File: src/rtl/xr_host_port.sv
`default_nettype none
// +----------------------------------------------------------------------------+
// | xr_host_port: host-strobe to XR bus initiator with a write queue and an     |
// | auto-incrementing read prefetch. Optional macro: XR_HOST_ERRFLAGS_EN.       |
// | Rev 1.0                                                                     |
// +----------------------------------------------------------------------------+
module xr_host_port #(
  parameter int WQ_DEPTH = 4
) (
  input  logic        clk,
  input  logic        reset_i,
  input  logic        host_rd_addr_wr_i,
  input  logic        host_wr_addr_wr_i,
  input  logic        host_data_wr_i,
  input  logic        host_data_rd_i,
  input  logic [15:0] host_addr_i,
  input  logic [15:0] host_data_i,
  input  logic [15:0] host_rd_incr_i,
  input  logic [15:0] host_wr_incr_i,
  output logic [15:0] host_rd_data_o,
  output logic        host_rd_valid_o,
  output logic        host_busy_o,
  input  logic        host_err_clr_i,
  output logic        host_wr_ovf_o,
  output logic        host_rd_unf_o,
  output logic        xr_sel_o,
  output logic        xr_wr_o,
  output logic [15:0] xr_addr_o,
  output logic [15:0] xr_data_o,
  input  logic        xr_ack_i,
  input  logic [15:0] xr_data_i
);

  localparam int c_aw = $clog2(WQ_DEPTH);
  localparam int c_cw = c_aw + 1;
  localparam logic [c_cw-1:0] c_full = c_cw'(WQ_DEPTH);

  typedef enum logic [1:0] {
    ST_IDLE  = 2'd0,
    ST_WRITE = 2'd1,
    ST_READ  = 2'd2
  } state_t;

  state_t            r_state;
  state_t            w_state_nxt;

  logic [15:0]       r_q_addr [WQ_DEPTH];
  logic [15:0]       r_q_data [WQ_DEPTH];
  logic [c_aw-1:0]   r_head;
  logic [c_aw-1:0]   r_tail;
  logic [c_cw-1:0]   r_count;

  logic [15:0]       r_wr_addr;
  logic [15:0]       r_rd_addr;
  logic [15:0]       r_rd_data;
  logic              r_rd_valid;
  logic              r_rd_pending;
  logic              r_discard;

  logic              r_sel;
  logic              r_wr;
  logic [15:0]       r_xaddr;
  logic [15:0]       r_xdata;

  logic              w_push;
  logic              w_pop;
  logic              w_rd_ack;
  logic              w_rd_take;
  logic              w_slot;
  logic              w_q_avail;
  logic [c_aw-1:0]   w_issue_idx;
  logic              w_issue_rd;
  logic              w_sel_nxt;
  logic              w_wr_nxt;
  logic [15:0]       w_xaddr_nxt;
  logic [15:0]       w_xdata_nxt;

  // Fullness uses the registered count, so a same-cycle pop never rescues a push.
  assign w_push    = host_data_wr_i && (r_count != c_full);
  assign w_pop     = xr_ack_i && (r_state == ST_WRITE);
  assign w_rd_ack  = xr_ack_i && (r_state == ST_READ);
  assign w_rd_take = host_data_rd_i && r_rd_valid;
  assign w_slot    = (r_state == ST_IDLE) || xr_ack_i;

  // On a write ack the head is leaving, so the next candidate is the entry behind it.
  assign w_q_avail   = (r_state == ST_WRITE) ? (r_count > c_cw'(1)) : (r_count != '0);
  assign w_issue_idx = (r_state == ST_WRITE) ? r_head + 1'b1 : r_head;

  always_comb begin
    w_state_nxt = r_state;
    w_sel_nxt   = r_sel;
    w_wr_nxt    = r_wr;
    w_xaddr_nxt = r_xaddr;
    w_xdata_nxt = r_xdata;
    w_issue_rd  = 1'b0;
    if (w_slot) begin
      if (w_q_avail) begin
        w_state_nxt = ST_WRITE;
        w_sel_nxt   = 1'b1;
        w_wr_nxt    = 1'b1;
        w_xaddr_nxt = r_q_addr[w_issue_idx];
        w_xdata_nxt = r_q_data[w_issue_idx];
      end else if (r_rd_pending) begin
        w_state_nxt = ST_READ;
        w_sel_nxt   = 1'b1;
        w_wr_nxt    = 1'b0;
        w_xaddr_nxt = r_rd_addr;
        w_issue_rd  = 1'b1;
      end else begin
        w_state_nxt = ST_IDLE;
        w_sel_nxt   = 1'b0;
        w_wr_nxt    = 1'b0;
      end
    end
  end

  always_ff @(posedge clk or posedge reset_i) begin
    if (reset_i) begin
      r_state <= ST_IDLE;
      r_sel   <= 1'b0;
      r_wr    <= 1'b0;
      r_xaddr <= '0;
      r_xdata <= '0;
    end else begin
      r_state <= w_state_nxt;
      r_sel   <= w_sel_nxt;
      r_wr    <= w_wr_nxt;
      r_xaddr <= w_xaddr_nxt;
      r_xdata <= w_xdata_nxt;
    end
  end

  always_ff @(posedge clk) begin
    if (w_push) begin
      r_q_addr[r_tail] <= r_wr_addr;
      r_q_data[r_tail] <= host_data_i;
    end
  end

  always_ff @(posedge clk or posedge reset_i) begin
    if (reset_i) begin
      r_head  <= '0;
      r_tail  <= '0;
      r_count <= '0;
    end else begin
      if (w_push) r_tail <= r_tail + 1'b1;
      if (w_pop)  r_head <= r_head + 1'b1;
      case ({w_push, w_pop})
        2'b10:   r_count <= r_count + 1'b1;
        2'b01:   r_count <= r_count - 1'b1;
        default: r_count <= r_count;
      endcase
    end
  end

  // An address load beats the increment; the push in that cycle used the old address.
  always_ff @(posedge clk or posedge reset_i) begin
    if (reset_i) begin
      r_wr_addr <= '0;
    end else if (host_wr_addr_wr_i) begin
      r_wr_addr <= host_addr_i;
    end else if (w_push) begin
      r_wr_addr <= r_wr_addr + host_wr_incr_i;
    end
  end

  always_ff @(posedge clk or posedge reset_i) begin
    if (reset_i) begin
      r_rd_addr    <= '0;
      r_rd_data    <= '0;
      r_rd_valid   <= 1'b0;
      r_rd_pending <= 1'b0;
    end else if (host_rd_addr_wr_i) begin
      r_rd_addr    <= host_addr_i;
      r_rd_valid   <= 1'b0;
      r_rd_pending <= 1'b1;
    end else if (w_rd_take) begin
      r_rd_addr    <= r_rd_addr + host_rd_incr_i;
      r_rd_valid   <= 1'b0;
      r_rd_pending <= 1'b1;
    end else begin
      if (w_issue_rd) r_rd_pending <= 1'b0;
      if (w_rd_ack && !r_discard) begin
        r_rd_data  <= xr_data_i;
        r_rd_valid <= 1'b1;
      end
    end
  end

  // A read issued or outstanding while the address is reloaded returns stale data.
  always_ff @(posedge clk or posedge reset_i) begin
    if (reset_i) begin
      r_discard <= 1'b0;
    end else if (host_rd_addr_wr_i && (((r_state == ST_READ) && !xr_ack_i) || w_issue_rd)) begin
      r_discard <= 1'b1;
    end else if (w_rd_ack) begin
      r_discard <= 1'b0;
    end
  end

`ifdef XR_HOST_ERRFLAGS_EN
  logic r_wr_ovf;
  logic r_rd_unf;

  always_ff @(posedge clk or posedge reset_i) begin
    if (reset_i) begin
      r_wr_ovf <= 1'b0;
      r_rd_unf <= 1'b0;
    end else begin
      if (host_data_wr_i && !w_push) r_wr_ovf <= 1'b1;
      else if (host_err_clr_i)       r_wr_ovf <= 1'b0;
      if (host_data_rd_i && !r_rd_valid) r_rd_unf <= 1'b1;
      else if (host_err_clr_i)           r_rd_unf <= 1'b0;
    end
  end

  assign host_wr_ovf_o = r_wr_ovf;
  assign host_rd_unf_o = r_rd_unf;
`else
  logic w_unused_err_clr;
  assign w_unused_err_clr = host_err_clr_i;
  assign host_wr_ovf_o    = 1'b0;
  assign host_rd_unf_o    = 1'b0;
`endif

  assign host_rd_data_o  = r_rd_data;
  assign host_rd_valid_o = r_rd_valid;
  assign host_busy_o     = (r_count != '0) || r_rd_pending || (r_state != ST_IDLE);

  assign xr_sel_o  = r_sel;
  assign xr_wr_o   = r_wr;
  assign xr_addr_o = r_xaddr;
  assign xr_data_o = r_xdata;

endmodule
`default_nettype wire

File: config.mk
export PLATFORM = ihp-sg13g2
export DESIGN_NAME = xr_host_port
export DESIGN_NICKNAME = d
export VERILOG_FILES = /design/src/rtl/xr_host_port.sv
export SDC_FILE = /design/constraint.sdc
export NUM_CORES = 1
export LEC_CHECK = 0
export BUFFER_PORTS_ARGS = -buffer_cell sg13g2_buf_2
export CAP_MARGIN = 10
export CORE_UTILIZATION = 53
export CTS_CLUSTER_SIZE = 5
export DETAILED_ROUTE_END_ITERATION = 16
export GPL_TIMING_DRIVEN = 1
export PLACE_DENSITY = 0.76
export SETUP_SLACK_MARGIN = 0.15
export SLEW_MARGIN = 25
export SYNTH_ARGS = -nofsm -noshare
export SYNTH_HDL_FRONTEND = slang
export SYNTH_SLANG_ARGS = --single-unit
File: constraint.sdc
create_clock -name clk -period 2.2 [get_ports clk]
set_clock_uncertainty 0.2 [all_clocks]
set_input_delay 0.11 -clock clk [delete_from_list [all_inputs] [get_ports clk]]
set_output_delay 0.11 -clock clk [all_outputs]
set_load 0.01 [all_outputs]
==> qor.yml, run 1 <==
critical_path:
  worstSetupPathType: "input port to flip-flop"
  worst_r2r_path_depth: 11
  rrSetupSlack_ps: 160
  regToRegEndpoint: "r_wr_addr[8]$_DFFE_PP0P_"
  cp_max_fo: 4
  endpoint_kind: "flip-flop"
  critPathLaunch: "host_wr_incr_i[0]"
  worstPathRequired_ps: 2190
  crit_path_start_kind: "input port"
  critPathCapture: "r_wr_addr[8]$_DFFE_PP0P_"
  worstPathArrival_ps: 2040
  reg2reg_from: "r_wr_addr[0]$_DFFE_PP0P_"
logic_synthesis:
  synth.ff_latch_count: 221
  synthCells: 1015
  ys_seq_area_frac: 0.536
  avgSynthCellArea_um2: 19.9
  yosys.area.top_type_share: 0.536
  synth_area_leaders: "dfrbpq_1, mux2_1, o21ai_1"
  yosysWarnings: 1
  synth_top_area_cell: "dfrbpq_1"
  yosysUniqueCellTypes: 34
  synth_area_um2: 20200
floorplanning:
  die_area_um2: 53000
  design.core.area_um2: 37600
  dieHeight_um: 230
  start_util: 0.537
  num_tap_cells: 0
  rows: 51
  io_pins: 142
  die_w_um: 230
sta:
  final.min_clock_period_ps: 2050
  rsz0062_at_grt: "yes"
  whs_ps: 56.6
  clock.fmax_ghz: 0.488
  fin_crit_sh: 0.931
  drv_fanout: 0
  setup_violations: 0
  tightest_slew_ps: 529
  fin_tns_setup_ps: 0
  relSlewSlack: 0.789
  drv_slew: 0
  hold_violations: 0
final_layout:
  fin_cells: 1461
  design_area_um2: 26500
  final_nets: 1546
  areaGrowthSynthToFinish_pct: 31.2
  num-fill-cells: 1541
  drive_gt1_frac: 0.164
  insertedDiodeCount: 0
global_routing:
  grt_pass1_vias: 8990
  grt_usage: 0.0994
  grt_max_degree: 9
  grt_remaining_overflow: 0
  grt_pass1_wl_mm: 61.8
  antenna_found_initial: 0
detailed_routing:
  drtPass1Iterations: 5
  dr_wl_metal3_mm: 17.0
  wirelength_mm: 40.8
  via_per_inst: 5.93
  first_iter_violations: 488
  drt-metal2-wl_mm: 22.3
  num_vias: 8657
  drtAntennaViolNets: 0
  wl_per_cell_um: 27.9
  wl_metal4_mm: 1.38
  drc: 0
  top_layer: "Metal5"
place:
  port_buffers: 138
  routabilityCongestion: 0.501
  placedCellCount: 1296
  dpl.hpwl_mm: 29.1
  placed_area_um2: 22400
hold_path:
  holdCritPathClass: "input port to flip-flop"
pwr:
  p_per_area_nw_per_um2: 734
  leakagePower_uw: 0.939
  peakVddDrop_mv: 13.9
clocking:
  cts_buffers: 54
  htree_levels: 3
  clockRootBuffer: "buf_8"
  cts_tree: "built"
  clk_pin_slew_worst_paths_ps: 20
  clockBufferDepth: 3
  clkSinkCount: 221
  clk_latency_ps: 310
outcome:
  status: "finished clean"
run:
  maxCapViolations: 0
## cell families after synthesis
kind of cell / after synthesis / share of synthesized area
compound gates: 185 / 0.0921
xor+xnor: 55 / 0.0395
flops: 221 / 0.536
simple gates: 246 / 0.103
mux: 185 / 0.183
other cells: 2 / 0.000719
buf+inv: 121 / 0.0448
## where the power goes
part           switching [uW]  total [uW]  internal, uW
Clock                    1420        4900          3480
Combinational            2680        5780          3100
Sequential                725        8760          8030
## layer usage
metal   up-vias  GRT usage
Metal1     4480          -
Metal4        2    0.00421
Metal3      195      0.151
Metal5        -          0
Metal2     3980      0.253
## metrics by stage
stage                     utilization  worst slack [ps]  total power, uW
after floorplan                     -               362            12700
after detailed placement        0.597              79.2            14300
after global routing            0.705              41.5            20200
after CTS                       0.699               148            19300
after global placement          0.597               136            14100
final                           0.705               152            19400
## synth_stat cells, drive strengths merged
library cell / n
dfrbpq: 221
mux2: 168
o21ai: 99
buf: 83
nand2: 78
nor2: 49
a21oi: 40
xnor2: 39
inv: 38
nand2b: 29
a221oi: 21
nor3: 18
mux4: 17
or2: 17
xor2: 16
a22oi: 13
a21o: 12
and2: 11
nand3: 11
nor2b: 11
nand4: 6
and3: 5
nand3b: 3
nor4: 3
or4: 3
or3: 2
tiehi: 1
tielo: 1
## worst min-delay path by stage
stage	cells after the start	start	to	slack, ps
5_1_grt	6	host_rd_incr_i[6]	r_rd_addr[7]$_DFFE_PP0P_	60
4_1_cts	6	host_rd_incr_i[10]	r_rd_addr[10]$_DFFE_PP0P_	30
3_5_place_dp	2	xr_addr_o[11]$_DFFE_PP0P_	xr_addr_o[11]$_DFFE_PP0P_	80
6_report	6	host_rd_incr_i[10]	r_rd_addr[10]$_DFFE_PP0P_	60
2_1_floorplan	2	host_addr_i[0]	r_rd_addr[0]$_DFFE_PP0P_	6
3_3_place_gp	2	r_q_addr[3][13]$_DFFE_PP_	r_q_addr[3][13]$_DFFE_PP_	70
## sequential cells by signal (all words and copies together), names as in the netlist
register,flops
r_state,2
xr_data_o,16
r_count,3
host_rd_data_o,16
xr_addr_o,16
r_head,2
r_rd_pending,1
r_q_addr,64
host_rd_valid_o,1
r_wr_addr,16
xr_sel_o,1
r_rd_addr,16
r_q_data,64
r_discard,1
r_tail,2
## cell type report
class	count	area, um^2	share of cell area
clock inverter	1	5.44	0.000205
clock buffer	58	2410	0.0911
tie	130	943	0.0356
timing repair buffer	342	3590	0.135
inverter	38	209	0.00788
sequential	221	10800	0.409
multi-input combinational	671	8500	0.321
## placed cells by master, fill, tap and decap left out, drive strengths merged
cell	instances
a21o	12
a21oi	40
a221oi	21
a22oi	13
and2	11
and3	5
buf	315
dfrbpq	221
dlygate4sd2	2
dlygate4sd3	83
inv	39
mux2	168
mux4	17
nand2	78
nand2b	29
nand3	11
nand3b	3
nand4	6
nor2	49
nor2b	11
nor3	18
nor4	3
o21ai	99
or2	17
or3	2
or4	3
tiehi	128
tielo	2
xnor2	39
xor2	16
## repair_timing
action | 4_1_cts | 5_1_grt
setup endpoints to repair | 7 | 54
setup buffers | 4 | 17
endpoints found under the hold margin | 122 | 0
gates resized for setup | 0 | 27
gates cloned | 0 | 0
hold buffers | 85 | 0
pin swaps | 5 | 19
## critical path, cell delays in order
cell	delay [ps]
dlygate4sd3_1	350
buf_2	90
nand2_1	90
o21ai_1	170
a21o_1	140
and3_2	180
a21o_1	140
nand3_1	170
nand3_1	120
a21oi_2	100
xnor2_1	110
mux2_1	180
nand2b_1	80
No activity file was read; power rests on OpenSTA's default activity.
==> run 2, diff against run 1 <==
--- a/config.mk
+++ b/config.mk
@@ -12,6 +12,7 @@
 export DETAILED_ROUTE_END_ITERATION = 16
 export GPL_TIMING_DRIVEN = 1
 export PLACE_DENSITY = 0.76
+export REMOVE_ABC_BUFFERS = 1
 export SETUP_SLACK_MARGIN = 0.15
 export SLEW_MARGIN = 25
 export SYNTH_ARGS = -nofsm -noshare
==> run 2 against run 1 <==
Against the previous run: combinational power up 2%; maximum frequency shrank 12%; design area grew 1.2%; the flow now finishes with violations (setup timing).
==> qor.yml, run 2 (same netlist as run 1, synthesis figures left out) <==
outcome:
  status: "finished with violations"
  violations: "setup timing"
detailed_routing:
  via_per_inst: 5.90
  wl_per_cell_um: 28.4
  wirelength_mm: 42.6
  drt-metal2-wl_mm: 22.0
  num_vias: 8851
  drtAntennaViolNets: 0
  first_iter_violations: 567
  dr_wl_metal3_mm: 18.9
  drtPass1Iterations: 5
  wl_metal4_mm: 1.66
  drc: 0
final_layout:
  register_area_um2: 10800
  final_nets: 1584
  final_common_cell: "dfrbpq_1"
  drive_gt1_frac: 0.170
  design_area_um2: 26800
  num-fill-cells: 1547
  areaGrowthSynthToFinish_pct: 32.8
  multi_input_area_um2: 8520
  top_regs: "r_q_addr: 64 flops, r_q_data: 64 flops"
  final_cell_mix: "dfrbpq_1, mux2_1, buf_2"
  fin_cells: 1499
  insertedDiodeCount: 0
critical_path:
  rrSetupSlack_ps: -140
  regToRegEndpoint: "r_rd_addr[2]$_DFFE_PP0P_"
  crit_path_start_kind: "flip-flop"
  worst_r2r_path_depth: 22
  worstSetupPathType: "flip-flop to flip-flop"
  cp_max_fo: 4
  worstPathArrival_ps: 2330
  reg2reg_from: "r_rd_addr[1]$_DFFE_PP0P_"
  worstPathRequired_ps: 2190
  endpoint_kind: "flip-flop"
sta:
  rsz0062_at_grt: "yes"
  drv_fanout: 0
  tightest_slew_ps: 579
  fin_tns_setup_ps: -163
  whs_ps: 9.91
  setup_violations: 2
  fin_crit_sh: 1.06
  final.min_clock_period_ps: 2340
  setup_ws_ps: -135
  relSlewSlack: 0.769
  drv_slew: 0
  clock.fmax_ghz: 0.428
  hold_violations: 0
place:
  port_buffers: 138
  placedCellCount: 1303
  placed_area_um2: 22500
  routabilityCongestion: 0.487
  dpl.hpwl_mm: 30.1
pwr:
  leakagePower_uw: 0.918
  peakVddDrop_mv: 21.9
  p_per_area_nw_per_um2: 728
  finalPower_uw: 19500
floorplanning:
  design.core.area_um2: 37600
  die_area_um2: 53000
  rows: 51
  io_pins: 142
  die_w_um: 230
  start_util: 0.537
  dieHeight_um: 230
  num_tap_cells: 0
run:
  maxCapViolations: 0
clocking:
  clk_pin_slew_worst_paths_ps: 20
  clkSinkCount: 221
  cts_buffers: 54
  clockBufferDepth: 3
  cts_tree: "built"
  clk_latency_ps: 320
  htree_levels: 3
  clockRootBuffer: "buf_8"
hold_path:
  hold_start: "host_rd_incr_i[6]"
  min_to: "r_rd_addr[6]$_DFFE_PP0P_"
  hold_depth: 5
  holdCritPathClass: "input port to flip-flop"
global_routing:
  grt_pass1_vias: 9119
  grt_pass1_wl_mm: 63.9
  grt_remaining_overflow: 0
  antenna_found_initial: 0
  grt_usage: 0.104
  grt_max_degree: 9
-- run 2: worst max-delay path by stage --
stage | slack [ps] | start | depth (start not counted) | end
finish | -140 | r_rd_addr[1]$_DFFE_PP0P_ | 22 | r_rd_addr[2]$_DFFE_PP0P_
global route | -220 | r_rd_addr[0]$_DFFE_PP0P_ | 22 | r_rd_addr[2]$_DFFE_PP0P_
CTS | 150 | r_rd_addr[1]$_DFFE_PP0P_ | 13 | r_rd_addr[15]$_DFFE_PP0P_
detailed placement | 30 | r_rd_addr[1]$_DFFE_PP0P_ | 11 | r_rd_addr[15]$_DFFE_PP0P_
global placement | 150 | r_rd_addr[1]$_DFFE_PP0P_ | 11 | r_rd_addr[15]$_DFFE_PP0P_
floorplan | -880 | r_state[0]$_DFFE_PP0P_ | 6 | xr_addr_o[0]$_DFFE_PP0P_
-- run 2: area by class of cell --
cell class	count	area share
clock buffers	58	0.0900
flip-flops and latches	221	0.404
tie cells	130	0.0352
inverters	38	0.00771
clock inverters	1	0.000203
multi-input cells	671	0.318
repair buffers	380	0.145
-- run 2: per-layer routing --
metal	part of all wire	up-vias	GRT usage
Metal5	0	-	0
Metal3	0.44	245	0.167
Metal1	-	4561	-
Metal2	0.52	4045	0.252
Metal4	0.039	0	0.00462
-- run 2: through the flow --
step            util  worst slack (ps)
6_report       0.714              -135
5_1_grt        0.714              -217
4_1_cts        0.706               153
3_5_place_dp   0.599              28.2
3_3_place_gp   0.599               145
2_1_floorplan      -              -882
-- run 2: worst max-delay path, cell delays in order (launching register included) --
cell and delay (ps):
dfrbpq_2 190, a22oi_1 130, buf_1 110, buf_1 60, buf_1 60, buf_1 60
buf_1 70, buf_1 60, buf_1 60, buf_1 60, buf_1 60, buf_1 70
buf_2 80, buf_1 80, buf_1 90, buf_1 80, buf_1 80, buf_2 80
nor2_2 30, xnor2_1 190, nor2_2 90, xnor2_1 110, mux2_1 120
-- run 2: power by group --
| group | total, uW | switching, uW | internal, uW |
|---|---|---|---|
| Sequential | 8740 | 715 | 8030 |
| Clock | 4900 | 1420 | 3480 |
| Combinational | 5870 | 2690 | 3190 |
| Total | 19500 | 4820 | 14700 |
-- run 2: repair_timing --
| action | 4_1_cts | 5_1_grt |
|---|---|---|
| endpoints found under the hold margin | 120 | 1 |
| setup buffers | 34 | 22 |
| endpoints found under the setup margin | 5 | 19 |
| hold buffers | 81 | 1 |
| cloned | 0 | 0 |
| pin swaps | 8 | 29 |
| resized for setup | 4 | 31 |
==> run 3, diff against run 2 <==
--- a/config.mk
+++ b/config.mk
@@ -5,7 +5,7 @@
 export SDC_FILE = /design/constraint.sdc
 export NUM_CORES = 1
 export LEC_CHECK = 0
-export BUFFER_PORTS_ARGS = -buffer_cell sg13g2_buf_2
+export BUFFER_PORTS_ARGS = -buffer_cell sg13g2_buf_1
 export CAP_MARGIN = 10
 export CORE_UTILIZATION = 53
 export CTS_CLUSTER_SIZE = 5
==> run 3 against run 2 <==
Against the previous run: the run now ends clean; sequential share of layout area is 1.0 points higher; critical path depth fell by 7; global-route usage down 0.39 points; register-to-register slack gained 290 ps; power down 1.3%; sequential cell count unchanged; sequential power about the same; clock power is essentially flat; largest power group unchanged; non-clock buffer count decreased by 37; core utilization fell by 1.8 points; critical path type unchanged.
==> qor.yml, run 3 (same netlist as run 1, synthesis figures left out) <==
sta:
  relSlewSlack: 0.798
  setup_violations: 0
  final.min_clock_period_ps: 2040
  tightest_slew_ps: 508
  drv_fanout: 0
  hold_violations: 0
  drv_slew: 0
  setup_ws_ps: 159
  clock.fmax_ghz: 0.490
  rsz0062_at_grt: "yes"
  fin_crit_sh: 0.928
critical_path:
  path_delay_family: "compound AO/OA/AOI/OAI gates"
  critPathCapture: "r_rd_addr[9]$_DFFE_PP0P_"
  regToRegEndpoint: "r_rd_addr[9]$_DFFE_PP0P_"
  cp_max_fo: 5
  endpoint_kind: "flip-flop"
  critical_path.cell_chain: "buf_1, nor2_1, o21ai_1, a21o_1, a221oi_1, buf_2, buf_1, buf_2, nor3_2, a21o_1, o21ai_1, xor2_1, nor2_2, xor2_1, mux2_1"
  crit_slowest_cell: "dfrbpq_2"
  worstPathArrival_ps: 2030
  worst_r2r_path_depth: 15
  worstPathRequired_ps: 2190
  cpPeakStageDelay_ps: 210
  critPathLaunch: "r_rd_addr[1]$_DFFE_PP0P_"
  path_buf_inv: 4
  worstSetupPathType: "flip-flop to flip-flop"
  cp.depth: 15
  crit_path_start_kind: "flip-flop"
  reg2reg_from: "r_rd_addr[1]$_DFFE_PP0P_"
  rrSetupSlack_ps: 160
floorplanning:
  design.core.area_um2: 37600
  io_pins: 142
  rows: 51
  num_tap_cells: 0
  die_w_um: 230
  start_util: 0.537
  die_area_um2: 53000
  dieHeight_um: 230
detailed_routing:
  first_iter_violations: 502
  wirelength_mm: 40.5
  via_per_inst: 5.84
  drtAntennaViolNets: 0
  num_vias: 8539
  wl_per_cell_um: 27.7
  drc: 0
  drtPass1Iterations: 5
final_layout:
  insertedDiodeCount: 0
  areaGrowthSynthToFinish_pct: 29.5
  final_nets: 1547
  final_cell_mix: "buf_1, dfrbpq_1, mux2_1"
  final_common_cell: "buf_1"
  top_regs: "r_q_addr: 64 flops, r_q_data: 64 flops"
  post-route-util: 0.696
  drive_gt1_frac: 0.0691
  num-fill-cells: 1641
run:
  maxCapViolations: 0
global_routing:
  antenna_found_initial: 0
  grt-busiest-layer: "Metal2"
  grt_usage: 0.0998
  metal2_usage: 0.243
  grtUsagemetal3: 0.163
  grt_max_degree: 9
  grt_pass1_wl_mm: 61.5
  global_route.usage.metal4: 0.000578
  grt_remaining_overflow: 0
  grt_pass1_vias: 8914
clocking:
  clockRootBuffer: "buf_8"
  clk_latency_ps: 310
  clockBufferDepth: 3
  clk_pin_slew_worst_paths_ps: 20
  htree_levels: 3
  cts_buffers: 54
  clkSinkCount: 221
  cts_tree: "built"
place:
  pre_cts_ws_ps: 88.3
  routabilityCongestion: 0.487
  port_buffers: 138
  dpl.hpwl_mm: 30.0
pwr:
  p_seq_frac: 0.453
  power.internal_uw: 14500
  peakVddDrop_mv: 11.8
  power_switching_uw: 4750
  leakagePower_uw: 0.930
  combPwrFrac: 0.293
  p_per_area_nw_per_um2: 736
  p_clk_frac: 0.254
  switching_share: 0.247
hold_path:
  holdCritPathClass: "input port to flip-flop"
outcome:
  status: "finished clean"
run 3: worst min-delay path by stage:
stage	start	to	slack [ps]	cells after the start
finish	host_data_rd_i	r_rd_pending$_DFFE_PP0P_	6	4
global placement	xr_addr_o[11]$_DFFE_PP0P_	xr_addr_o[11]$_DFFE_PP0P_	70	2
CTS	host_wr_addr_wr_i	r_wr_addr[15]$_DFFE_PP0P_	5	4
floorplan	host_rd_addr_wr_i	r_rd_addr[0]$_DFFE_PP0P_	-9	1
detailed placement	xr_addr_o[4]$_DFFE_PP0P_	xr_addr_o[4]$_DFFE_PP0P_	80	2
global route	host_wr_incr_i[11]	r_wr_addr[11]$_DFFE_PP0P_	30	5
run 3: metal layers:
layer,wire length [um],vias up
Metal5,0,-
Metal4,1300,0
Metal3,18300,213
Metal2,20800,3841
Metal1,-,4485
run 3: worst register-to-register path, stage by stage, from the launching register on:
cell and delay [ps]:
dfrbpq_2 210, buf_1 80, nor2_1 50, o21ai_1 130, a21o_1 160, a221oi_1 90, buf_2 110, buf_1 70
buf_2 70, nor3_2 140, a21o_1 140, o21ai_1 60, xor2_1 120, nor2_2 60, xor2_1 120, mux2_1 110
run 3: final cells by class:
type | instances | area, um^2 | share of cell area
tie | 130 | 943 | 0.0361
clock inverter | 1 | 5.44 | 0.000208
timing repair buffer | 343 | 3240 | 0.124
sequential | 221 | 10800 | 0.414
inverter | 38 | 207 | 0.00791
multi-input combinational | 671 | 8510 | 0.325
clock buffer | 58 | 2410 | 0.0923
run 3: power by group through the flow:
stage | clock network, uW | registers (uW) | logic (uW)
CTS | 4920 | 8720 | 5610
floorplan | 0 | 8660 | 4130
global route | 5080 | 8860 | 6170
finish | 4890 | 8720 | 5640
global placement | 0 | 8690 | 5350
detailed placement | 0 | 8750 | 5460
run 3: through the flow:
| stage | hold WS, ps | area, um^2 | setup TNS [ps] | power (uW) | std cells |
|---|---|---|---|---|---|
| final | 6.45 | 26200 | 0 | 19300 | 1462 |
| after global routing | 30.0 | 26200 | -4.43 | 20100 | 1462 |
| after CTS | 4.91 | 25900 | 0 | 19200 | 1443 |
| after detailed placement | 76.2 | 22200 | 0 | 14200 | 1305 |
| after global placement | 72.4 | 22200 | 0 | 14000 | 1304 |
| after floorplan | -9.08 | 20400 | -89380 | 12800 | 1060 |
run 3: timing repair:
| item | CTS | global route |
|---|---|---|
| pin swaps | 5 | 24 |
| setup buffers | 7 | 19 |
| gates resized for setup | 2 | 26 |
| setup endpoints to repair | 5 | 29 |
| hold endpoints to repair | 120 | 0 |
| hold buffers | 72 | 0 |
